===== config.mk =====
export PLATFORM = ihp-sg13g2
export DESIGN_NAME = frame_composer
export DESIGN_NICKNAME = d
export VERILOG_FILES = /design/src/rtl/frame_composer.sv
export SDC_FILE = /design/constraint.sdc
export NUM_CORES = 1
export LEC_CHECK = 0
export ABC_AREA = 1
export BUFFER_PORTS_ARGS = -buffer_cell sg13g2_buf_2
export CAP_MARGIN = 0
export CORE_UTILIZATION = 37
export CTS_CLUSTER_SIZE = 8
export DETAILED_ROUTE_END_ITERATION = 12
export PLACE_DENSITY_LB_ADDON = 0.12
export SLEW_MARGIN = 20
export SYNTH_ARGS = -nofsm -noshare
export SYNTH_HDL_FRONTEND = slang
export SYNTH_SLANG_ARGS = --single-unit

===== constraint.sdc =====
create_clock -name Clk -period 9.3 [get_ports Clk]
set_input_delay 1.86 -clock Clk [delete_from_list [all_inputs] [get_ports Clk]]
set_output_delay 1.86 -clock Clk [all_outputs]
set_load 0.005 [all_outputs]

===== src/rtl/frame_composer.sv =====
// Per-frame compositor: scans the framebuffer once per vsync and writes map, map+sprite or faded pixels.
// The pipeline is address issue -> memory read -> write; fb_wr_ready low freezes all stages.
module frame_composer #(
  parameter int          FB_W      = 240,
  parameter int          FB_H      = 160,
  parameter int          MAP_W     = 464,
  parameter int          MAP_H     = 388,
  parameter int          SPR_W     = 16,
  parameter int          SPR_H     = 21,
  parameter int          SHEET_W   = 271,
  parameter int          ADDR_W    = 19,
  parameter logic [23:0] KEY_COLOR = 24'hFF00FF,
  parameter int          FADE_STEP = 1
) (
  input  logic              Clk,
  input  logic              Reset,
  input  logic              VGA_VS,
  input  logic [1:0]        mode,
  input  logic [10:0]       cam_x,
  input  logic [10:0]       cam_y,
  input  logic [9:0]        spr_x,
  input  logic [9:0]        spr_y,
  input  logic [ADDR_W-1:0] spr_base,
  input  logic              spr_en,
  input  logic              spr_mirror,
  output logic [ADDR_W-1:0] map_addr,
  input  logic [23:0]       map_data,
  output logic [ADDR_W-1:0] spr_addr,
  input  logic [23:0]       spr_data,
  output logic [ADDR_W-1:0] fb_rd_addr,
  input  logic [23:0]       fb_rd_data,
  output logic [ADDR_W-1:0] fb_wr_addr,
  output logic [23:0]       fb_wr_data,
  output logic              fb_we,
  input  logic              fb_wr_ready,
  output logic              busy,
  output logic              frame_done,
  output logic [7:0]        frame_count,
  output logic              overrun
);

  typedef enum logic [1:0] {IDLE, RUN, DRAIN, DONE} state_t;
  state_t state;

  logic              vs_meta, vs_sync, vs_prev;
  logic              frame_start, stall, held;
  logic [9:0]        x, y;
  logic [1:0]        l_mode;
  logic [10:0]       l_cam_x, l_cam_y;
  logic [9:0]        l_spr_x, l_spr_y;
  logic [ADDR_W-1:0] l_spr_base;
  logic              l_spr_en, l_spr_mirror;
  logic              a_vld, a_in_map, a_spr_hit;
  logic [ADDR_W-1:0] a_wr_addr;
  logic              b_vld, b_in_map, b_spr_hit;
  logic [ADDR_W-1:0] b_wr_addr;
  logic [23:0]       map_hold, spr_hold, fbr_hold;

  logic [11:0]       mx, my;
  logic [9:0]        col, row, spr_col;
  logic              in_map, spr_hit, last_px;
  logic [ADDR_W-1:0] pix_idx, map_idx, spr_idx;
  logic [23:0]       map_q, spr_q, fbr_q, map_px, faded, pixel;

  assign frame_start = vs_prev & ~vs_sync;
  assign stall       = fb_we & ~fb_wr_ready;

  always_comb begin
    mx      = {l_cam_x[10], l_cam_x} + {2'b00, x};
    my      = {l_cam_y[10], l_cam_y} + {2'b00, y};
    in_map  = !mx[11] && (mx < 12'(MAP_W)) && !my[11] && (my < 12'(MAP_H));
    pix_idx = ADDR_W'(y) * ADDR_W'(FB_W) + ADDR_W'(x);
    map_idx = ADDR_W'(my) * ADDR_W'(MAP_W) + ADDR_W'(mx);
    col     = x - l_spr_x;
    row     = y - l_spr_y;
    spr_col = l_spr_mirror ? 10'(SPR_W - 1) - col : col;
    spr_idx = l_spr_base + ADDR_W'(row) * ADDR_W'(SHEET_W) + ADDR_W'(spr_col);
    spr_hit = (l_mode == 2'd2) && l_spr_en
           && ({1'b0, x} >= {1'b0, l_spr_x}) && ({1'b0, x} < {1'b0, l_spr_x} + 11'(SPR_W))
           && ({1'b0, y} >= {1'b0, l_spr_y}) && ({1'b0, y} < {1'b0, l_spr_y} + 11'(SPR_H));
    last_px = (x == 10'(FB_W - 1)) && (y == 10'(FB_H - 1));
  end

  // During a stall the memories already return data for the next address, so
  // the data belonging to the waiting pixel is captured on the first stall cycle.
  always_comb begin
    map_q  = held ? map_hold : map_data;
    spr_q  = held ? spr_hold : spr_data;
    fbr_q  = held ? fbr_hold : fb_rd_data;
    map_px = b_in_map ? map_q : '0;
    faded  = '0;
    for (int unsigned i = 0; i < 3; i++)
      faded[8*i +: 8] = (fbr_q[8*i +: 8] >= 8'(FADE_STEP)) ? fbr_q[8*i +: 8] - 8'(FADE_STEP) : 8'h00;
    case (l_mode)
      2'd2:    pixel = (b_spr_hit && spr_q != KEY_COLOR) ? spr_q : map_px;
      2'd3:    pixel = faded;
      default: pixel = map_px;
    endcase
  end

  always_ff @(posedge Clk or posedge Reset) begin
    if (Reset) begin
      state        <= IDLE;
      vs_meta      <= 1'b1;
      vs_sync      <= 1'b1;
      vs_prev      <= 1'b1;
      x            <= '0;
      y            <= '0;
      l_mode       <= '0;
      l_cam_x      <= '0;
      l_cam_y      <= '0;
      l_spr_x      <= '0;
      l_spr_y      <= '0;
      l_spr_base   <= '0;
      l_spr_en     <= 1'b0;
      l_spr_mirror <= 1'b0;
      a_vld        <= 1'b0;
      a_in_map     <= 1'b0;
      a_spr_hit    <= 1'b0;
      a_wr_addr    <= '0;
      b_vld        <= 1'b0;
      b_in_map     <= 1'b0;
      b_spr_hit    <= 1'b0;
      b_wr_addr    <= '0;
      held         <= 1'b0;
      map_hold     <= '0;
      spr_hold     <= '0;
      fbr_hold     <= '0;
      map_addr     <= '0;
      spr_addr     <= '0;
      fb_rd_addr   <= '0;
      fb_wr_addr   <= '0;
      fb_wr_data   <= '0;
      fb_we        <= 1'b0;
      busy         <= 1'b0;
      frame_done   <= 1'b0;
      frame_count  <= '0;
      overrun      <= 1'b0;
    end else begin
      vs_meta    <= VGA_VS;
      vs_sync    <= vs_meta;
      vs_prev    <= vs_sync;
      frame_done <= 1'b0;
      held       <= stall;
      if (frame_start && state != IDLE) overrun <= 1'b1;
      if (stall && !held) begin
        map_hold <= map_data;
        spr_hold <= spr_data;
        fbr_hold <= fb_rd_data;
      end
      if (!stall) begin
        b_vld      <= a_vld;
        b_in_map   <= a_in_map;
        b_spr_hit  <= a_spr_hit;
        b_wr_addr  <= a_wr_addr;
        fb_we      <= b_vld;
        if (b_vld) begin
          fb_wr_addr <= b_wr_addr;
          fb_wr_data <= pixel;
        end
        a_vld      <= 1'b0;
        map_addr   <= '0;
        spr_addr   <= '0;
        fb_rd_addr <= '0;
      end
      case (state)
        IDLE: if (frame_start) begin
          l_mode       <= mode;
          l_cam_x      <= cam_x;
          l_cam_y      <= cam_y;
          l_spr_x      <= spr_x;
          l_spr_y      <= spr_y;
          l_spr_base   <= spr_base;
          l_spr_en     <= spr_en;
          l_spr_mirror <= spr_mirror;
          x            <= '0;
          y            <= '0;
          if (mode != 2'd0) begin
            state <= RUN;
            busy  <= 1'b1;
          end
        end
        RUN: if (!stall) begin
          a_vld      <= 1'b1;
          a_in_map   <= in_map && (l_mode != 2'd3);
          a_spr_hit  <= spr_hit;
          a_wr_addr  <= pix_idx;
          map_addr   <= (l_mode != 2'd3 && in_map) ? map_idx : '0;
          spr_addr   <= spr_hit ? spr_idx : '0;
          fb_rd_addr <= (l_mode == 2'd3) ? pix_idx : '0;
          if (x == 10'(FB_W - 1)) begin
            x <= '0;
            y <= y + 10'd1;
          end else begin
            x <= x + 10'd1;
          end
          if (last_px) state <= DRAIN;
        end
        DRAIN: if (!a_vld && !b_vld && !stall) begin
          state       <= DONE;
          frame_done  <= 1'b1;
          frame_count <= frame_count + 8'd1;
        end
        DONE: begin
          state <= IDLE;
          busy  <= 1'b0;
        end
        default: state <= IDLE;
      endcase
    end
  end

endmodule


==> flow_metrics.tcl, run 1 <==
set metrics [dict create \
    outcome "completed" \
    diodes 0 \
    wl_metal3_mm 46.5 \
    worst_pin_slew_ps 511 \
    track_usage_pct 9.21 \
    final.setup.tns_ps 0 \
    cts_setup_buffers 0 \
    syn_area_um2 38200 \
    fmax_mhz 242 \
    cp-end-kind "flop" \
    grt_pass1_wl_mm 136 \
    metal3_usage_pct 17.1 \
    initial_core_util_pct 37.5 \
    via_per_inst 5.91 \
    synthToLayoutAreaGrowth_pct 11.3 \
    num_tap_cells 0 \
    antenna_found_initial 0 \
    crit_fanout 8 \
    drv_fanout 0 \
    clock_skew_ps 14.3 \
    yosysUniqueCellTypes 33 \
    ys_warn_count 1 \
    cts_sinks 316 \
    rsz0062_at_grt "false" \
    cts_root_buf "buf_16" \
    clk_latency_ps 280 \
    die_h_um 356 \
    slowest_stage "dfrbpq_1" \
    startpoint_type "flop" \
    syn-num-nets 3001 \
    crit_type "flop to flop" \
    wl_per_cell_um 28.5 \
    crit_arrival_ps 4290 \
    tritoncts "done" \
    min_path_type "flop to flop" \
    grtUsagemetal2_pct 19.7 \
    layout.nets 3324 \
    globalRoute.busiestLayer "Metal2" \
    path_clk_slew_ps 20 \
    placed_area_um2 40300 \
    yosysSeqAreaShare_pct 40.5 \
    yosys_most_used_dff "dfrbpq_1" \
    synth_cells 2860 \
    place_congestion 0.547 \
    grt_max_degree 9 \
    clock_path_buffers 3 \
    gr-usage-metal4_pct 0.153 \
    htree_levels 3 \
    grt_overflow 0 \
    max-cap-violations 0 \
    cp.required_ps 9460 \
    drt-initial-drc-count 845 \
    cts_hold_buf 0 \
    metal2_length_mm 41.8 \
    yosys_register_bits 316 \
    route.detailed.drc 0 \
    dieWidth_um 356 \
    syn_avg_cell_area_um2 13.3 \
    num_rows 84 \
    fin_cells 3182 \
    hold_viol 0 \
    cts_buffers 49 \
    num_vias 18800 \
    cts_resized 0 \
    period_minus_slack_ps 4130 \
    port_buffers 251 \
    fin_area_um2 42500 \
    place_hpwl_mm 76.2 \
    wl_metal4_mm 2.27 \
    fin_crit_sh_pct 44.4 \
    place_inst 3132 \
    slew_headroom_pct 79.6 \
    wl_mm 90.7 \
    die-area_um2 127000 \
    antenna_left 0 \
    critPathMaxStageDelay_ps 230 \
    ios 253 \
    setup_viol 0 \
    coreArea_um2 102000 \
    drive_gt1_share_pct 11.5 \
    critPathMostFrequentCell "nand2_2" \
    drv_slew 0 \
    firstDrtPassIters 5 \
    grt_pass1_vias 19400 \
]
## synth_stat cells (all sizes together) (58+ instances only)
master	instances	area (um^2)
nor2	294	2160
xnor2	185	2690
nand2	523	3970
o21ai	256	2320
nand2b	68	628
dfrbpq	316	15500
a21oi	248	2260
inv	386	2140
buf	143	1380
mux2	58	1050
xor2	75	1090
nand3	149	1350
## worst paths after layout
path / startpoint / end / slack, ps / cells after the start
worst max-delay path: y[1]$_DFFE_PP0P_ / spr_addr[18]$_DFF_PP0_ / 5170 / 39
worst min-delay path: vs_sync$_DFF_PP1_ / vs_prev$_DFF_PP1_ / 200 / 0
worst max register to register: y[1]$_DFFE_PP0P_ / spr_addr[18]$_DFF_PP0_ / 5170 / 39
worst min register to register: vs_sync$_DFF_PP1_ / vs_prev$_DFF_PP1_ / 200 / 0
max in group asynchronous: Reset / fb_rd_addr[6]$_DFF_PP0_ / 5930 / 7
min in group asynchronous: Reset / fbr_hold[13]$_DFFE_PP0P_ / 1940 / 2
## metal layers
metal | vias up | share of wire [%]
Metal5 | - | 0.051
Metal4 | 4 | 2.5
Metal3 | 295 | 51
Metal2 | 8539 | 46
Metal1 | 9966 | -
## critical path, delay by kind of cell (launching register included)
family | cells | cell delay (ps)
and+or+nand+nor | 28 | 2330
buffers and inverters | 5 | 600
xor gates and xnor gates | 5 | 790
DFF | 1 | 230
AOI/OAI and AO/OA | 1 | 50
## flip-flops by register name (all words and copies together), names as in the netlist, 8 cells and up
register / count
spr_hold: 24
fb_wr_data: 24
l_cam_x: 11
spr_addr: 19
x: 10
fb_wr_addr: 18
b_wr_addr: 18
l_cam_y: 11
fb_rd_addr: 19
l_spr_base: 19
frame_count: 8
fbr_hold: 24
y: 10
l_spr_y: 10
a_wr_addr: 18
map_addr: 19
l_spr_x: 10
map_hold: 24
## metrics by stage
stage | util, % | setup slack [ps] | hold WS, ps
after floorplan | - | 1910 | 184
after global placement | 39.6 | 5350 | 191
after detailed placement | 39.6 | 5210 | 191
after CTS | 41.7 | 5210 | 202
after global routing | 41.7 | 4790 | 210
final | 41.7 | 5170 | 203
## layout make-up
cell class / count / area [um^2]
Fill cell: 6494 / 59300
Multi-Input combinational cell: 2014 / 19200
Sequential cell: 316 / 15500
Timing Repair Buffer: 415 / 3470
Clock buffer: 49 / 2220
Inverter: 386 / 2140
Clock inverter: 1 / 10.9
Tie cell: 1 / 7.26
## kinds of logic (layout without fill, tap and decap cells)
kind of cell | after synthesis | count (layout) | synth area share (%)
XOR/XNOR | 260 | 260 | 9.89
AO/OA/AOI/OAI | 556 | 556 | 13.7
multiplexers | 58 | 58 | 2.76
AND/OR/NAND/NOR | 1140 | 1140 | 23.9
buffers and inverters | 529 | 851 | 9.21
other | 1 | 1 | 0.0190
flip-flops | 316 | 316 | 40.5
## cell usage in the layout, fill, tap and decap left out, types with 20 or more instances in the layout
master | Yosys | final
o21ai_1 | 256 | 256
a21oi_1 | 247 | 247
dfrbpq_1 | 316 | 316
nor2b_1 | 44 | 44
nand2_1 | 476 | 476
nand3_1 | 149 | 149
nand2_2 | 47 | 47
nand2b_1 | 66 | 66
buf_2 | 8 | 251
buf_1 | 110 | 164
xor2_1 | 75 | 75
inv_1 | 377 | 377
mux2_1 | 58 | 58
buf_16 | 2 | 49
xnor2_1 | 185 | 185
nor3_1 | 20 | 20
nor2_1 | 287 | 287
Power of run 1 is not shown: default switching activity piles up to over one toggle a cycle in this logic, so the estimate is an artifact.
==> run 2: changes to the inputs <==
- ABC_AREA: 1 -> 0
- clock period: 9.3 -> 3.95 ns (I/O delays scaled with it)
==> flow_metrics.tcl, run 2 <==
set metrics [dict create \
    fin_cells 3802 \
    wl_mm 115 \
    drv_slew 0 \
    clock_skew_ps 18.1 \
    yosys_register_bits 316 \
    rsz0062_at_grt "true" \
    drv_fanout 0 \
    cts_buffers 49 \
    num_rows 92 \
    initial_core_util_pct 37.4 \
    dieWidth_um 386 \
    via_per_inst 6.39 \
    crit_type "flop to flop" \
    fin_area_um2 52200 \
    antenna_found_initial 0 \
    grt_pass1_wl_mm 173 \
    coreArea_um2 122000 \
    synth_common_cells "o21ai_1 (371), dfrbpq_1 (316), nand2_1 (287)" \
    die_h_um 386 \
    htree_levels 3 \
    path_clk_slew_ps 30 \
    critPathMostFrequentCell "buf_1" \
    synthToLayoutAreaGrowth_pct 14.3 \
    crit_arrival_ps 4270 \
    tritoncts "done" \
    fin_util_pct 42.8 \
    crit_fanout 7 \
    antenna_left 0 \
    place_hpwl_mm 94.3 \
    wl_metal3_mm 52.1 \
    fin_crit_sh_pct 104 \
    fmax_mhz 242 \
    port_buffers 251 \
    min_path_type "flop to flop" \
    syn_area_um2 45600 \
    cts_sinks 316 \
    synth.area.top_cells "dfrbpq_1 (34%), mux2_1 (10%), xnor2_1 (7.8%)" \
    place_congestion 0.487 \
    layout_commonest_cell "buf_1" \
    outcome "finished, violations left" \
    track_usage_pct 9.75 \
    yosysSeqAreaShare_pct 33.9 \
    setup_ws_ps -174 \
    num_vias 24300 \
    clk_latency_ps 290 \
    yosys_most_used_dff "dfrbpq_1" \
    setup_viol 7 \
    diodes 0 \
    critPathMaxStageDelay_ps 240 \
    route.detailed.drc 0 \
    ios 253 \
    cp-end-kind "flop" \
    yosysTopAreaCell "dfrbpq_1" \
    die-area_um2 149000 \
    wl_metal4_mm 4.48 \
    metal2_length_mm 58.3 \
    cts_root_buf "buf_16" \
    syn_avg_cell_area_um2 14.3 \
    syn-num-nets 3334 \
    ir_drop_uv 29700 \
    firstDrtPassIters 5 \
    final.setup.tns_ps -843 \
    grt_max_degree 9 \
    yosysMostFrequentCell "o21ai_1" \
    startpoint_type "flop" \
    slowest_stage "a22oi_1" \
    hold_ws_ps 208 \
    grt_pass1_vias 24200 \
    cp.required_ps 4100 \
    period_minus_slack_ps 4120 \
    drt-initial-drc-count 1502 \
    leakage_nw 4620 \
    max-cap-violations 0 \
    worst_pin_slew_ps 539 \
    drive_gt1_share_pct 12.1 \
    synth.top_cell.area_share_pct 33.9 \
    total_power_mw 22.3 \
    layout.nets 3944 \
    nFillCells 7632 \
    ys_warn_count 1 \
    placed_area_um2 49200 \
    wl_per_cell_um 30.2 \
    place_inst 3672 \
    slew_headroom_pct 78.5 \
    hold_viol 0 \
    violations "setup timing" \
    final_cell_mix "buf_1 (593), o21ai_1 (371), buf_2 (322), dfrbpq_1 (313), nand2_1 (284)" \
    grt_overflow 0 \
    post-place-ws_ps -127 \
    clock_path_buffers 3 \
    yosysUniqueCellTypes 42 \
    synth_cells 3193 \
    top_layer_used "Metal5" \
    num_tap_cells 0 \
    p_per_area_nw_per_um2 427 \
]
run 2: cell types whose count changed after synthesis, sizes merged, moves of 63 or more:
cell / change
and2: +63
buf: +237
inv: -306
mux2: +201
nand2: -228
o21ai: +115
run 2: metal layers:
layer   vias up  global-route usage, %
Metal1    12400                      -
Metal2    11200                   23.5
Metal3      754                   15.9
Metal4       13                  0.303
Metal5        -                      0
run 2: worst paths after layout:
check | cells past startpoint | to | from | slack [ps]
worst min register to register | 0 | vs_prev$_DFF_PP1_ | vs_sync$_DFF_PP1_ | 210
min in group asynchronous | 2 | map_hold[22]$_DFFE_PP0P_ | Reset | 820
max in group asynchronous | 7 | fb_wr_addr[17]$_DFFE_PP0P_ | Reset | 2120
worst max-delay path | 39 | spr_addr[8]$_DFF_PP0_ | l_spr_y[1]$_DFFE_PP0P_ | -170
worst min-delay path | 0 | vs_prev$_DFF_PP1_ | vs_sync$_DFF_PP1_ | 210
worst max register to register | 39 | spr_addr[8]$_DFF_PP0_ | l_spr_y[1]$_DFFE_PP0P_ | -170
run 2: cell type report:
class	count	area, um^2	share of cell area [%]
clock buffer	49	2220	4.26
clock inverter	1	10.9	0.0209
inverter	80	446	0.856
multi-input combinational	2416	26300	50.4
sequential	316	15500	29.7
tie	1	7.26	0.0139
timing repair buffer	939	7710	14.8
run 2: kinds of logic (layout without fill, tap and decap cells):
group                     Yosys count  after routing  share of synthesized area, %
and+or+nand+nor                  1089           1089                          20.7
AOI/OAI and AO/OA                 762            762                          16.8
buffers and inverters             460           1069                          8.56
DFF                               316            316                          33.9
xor gates and xnor gates          306            306                          9.74
muxes                             259            259                          10.3
other                               1              1                        0.0159
run 2: worst max-delay path: cells and delay by family, from the launching register on:
family	cells	cell delay [ps]
xor+xnor	3	420
simple gates	8	810
compound gates	5	780
buf+inv	23	1790
flops	1	190
run 2: what timing repair did:
item / CTS / global route
endpoints found under the setup margin: 5 / 13
pin swaps: 27 / 45
hold buffers: 0 / 0
setup buffers: 44 / 38
gates resized for setup: 9 / 24
cloned: 0 / 0
run 2: power by group:
part | switching, mW | internal, mW
registers | 0.406 | 5.40
clock network | 1.03 | 1.81
logic | 7.15 | 6.45
No activity file was read; power rests on OpenSTA's default activity.
==> run 3: changes to the inputs <==
- MAX_ROUTING_LAYER: default -> Metal4
- SETUP_SLACK_MARGIN: default -> 0.1
- SKIP_CTS_REPAIR_TIMING: default -> 1
==> flow_metrics.tcl, run 3 (same netlist as run 2, synthesis figures left out) <==
set metrics [dict create \
    outcome "finished, violations left" \
    violations "setup timing" \
    cts_root_buf "buf_16" \
    period_minus_slack_ps 4060 \
    layout_commonest_cell "buf_1" \
    path_clk_slew_ps 30 \
    grt_pass1_wl_mm 172 \
    diodes 0 \
    port_buffers 251 \
    cp-end-kind "flop" \
    route.detailed.drc 0 \
    drive_gt1_share_pct 12.2 \
    die_h_um 386 \
    tritoncts "done" \
    cts_buffers 49 \
    fin_cells 3768 \
    layout.nets 3910 \
    crit_type "flop to flop" \
    clk_latency_ps 290 \
    place_inst 3636 \
    slowest_stage "a221oi_1" \
    coreArea_um2 122000 \
    num_vias 24200 \
    cp.required_ps 4110 \
    dieWidth_um 386 \
    startpoint_type "flop" \
    leakage_nw 4630 \
    via_per_inst 6.41 \
    antenna_left 0 \
    fmax_mhz 246 \
    wl_per_cell_um 30.5 \
    wl_mm 115 \
    reg2reg_depth 31 \
    place_congestion 0.612 \
    cts_sinks 316 \
    num_tap_cells 0 \
    grt_max_degree 9 \
    grt_overflow 0 \
    hold_viol 0 \
    drv_fanout 0 \
    ir_drop_uv 25700 \
    crit_arrival_ps 4220 \
    drt-initial-drc-count 1383 \
    num_rows 92 \
    slew_headroom_pct 81.7 \
    firstDrtPassIters 5 \
    min_path_type "flop to flop" \
    nFillCells 7667 \
    rsz0062_at_grt "true" \
    ios 253 \
    max-cap-violations 0 \
    clock_path_buffers 3 \
    worst_pin_slew_ps 459 \
    die-area_um2 149000 \
    grt_pass1_vias 24400 \
    whs_path_depth 0 \
    fin_crit_sh_pct 103 \
    antenna_found_initial 0 \
    clock_skew_ps 11.6 \
    track_usage_pct 13.3 \
    critPathMaxStageDelay_ps 240 \
    total_power_mw 21.2 \
    final_cell_mix "buf_1 (572), o21ai_1 (371), buf_2 (319), dfrbpq_1 (309), nand2_1 (287)" \
    setup_ws_ps -111 \
    initial_core_util_pct 37.4 \
    setup_viol 5 \
    p_per_area_nw_per_um2 409 \
    drv_slew 0 \
    synthToLayoutAreaGrowth_pct 13.6 \
    crit_fanout 7 \
    htree_levels 3 \
    place_hpwl_mm 94.4 \
]
[run 3: stage by stage]
step / area (um^2) / util [%] / worst slack (ps) / TNS [ps] / hold slack (ps)
CTS: 51000 / 41.9 / -199 / -777 / 196
global route: 51800 / 42.5 / -459 / -2290 / 203
floorplan: 45600 / - / 59.5 / 0 / 184
global placement: 48800 / 40.0 / -22.9 / -44.6 / 186
finish: 51800 / 42.5 / -111 / -433 / 195
detailed placement: 48800 / 40.0 / -175 / -678 / 188
[run 3: path summary, 6_finish.rpt]
kind | endpoint | from | slack (ps)
setup / recovery | spr_addr[18]$_DFF_PP0_ | l_spr_y[0]$_DFFE_PP0P_ | -110
hold / removal | vs_sync$_DFF_PP1_ | vs_meta$_DFF_PP1_ | 200
setup reg to reg | spr_addr[18]$_DFF_PP0_ | l_spr_y[0]$_DFFE_PP0P_ | -110
hold reg to reg | vs_sync$_DFF_PP1_ | vs_meta$_DFF_PP1_ | 200
max in group asynchronous | map_hold[0]$_DFFE_PP0P_ | Reset | 2080
min in group asynchronous | spr_hold[21]$_DFFE_PP0P_ | Reset | 940
[run 3: power by group]
group	total [mW]	internal, mW	switching, mW
registers	5.81	5.40	0.411
logic	12.5	5.77	6.77
clock network	2.82	1.81	1.00
[run 3: layout make-up]
| type | instances | area [um^2] | share of cell area [%] |
|---|---|---|---|
| Sequential cell | 316 | 15500 | 29.9 |
| Timing Repair Buffer | 905 | 7300 | 14.1 |
| Clock buffer | 49 | 2220 | 4.29 |
| Clock inverter | 1 | 10.9 | 0.0210 |
| Tie cell | 1 | 7.26 | 0.0140 |
| Multi-Input combinational cell | 2416 | 26300 | 50.8 |
| Inverter | 80 | 446 | 0.862 |
[run 3: worst max-delay path: cells and delay by family (launching register included)]
kind / cells / cell delay [ps]
buffers and inverters: 7 / 770
AOI/OAI and AO/OA: 11 / 1380
and+or+nand+nor: 9 / 1110
DFF: 1 / 180
xor gates and xnor gates: 4 / 520
[run 3: per-layer routing]
layer	vias up	wire (um)	GRT usage, %
Metal1	12300	-	-
Metal2	11200	59100	23.4
Metal3	655	51900	15.8
Metal4	0	3830	0.177
Metal5	-	0	-
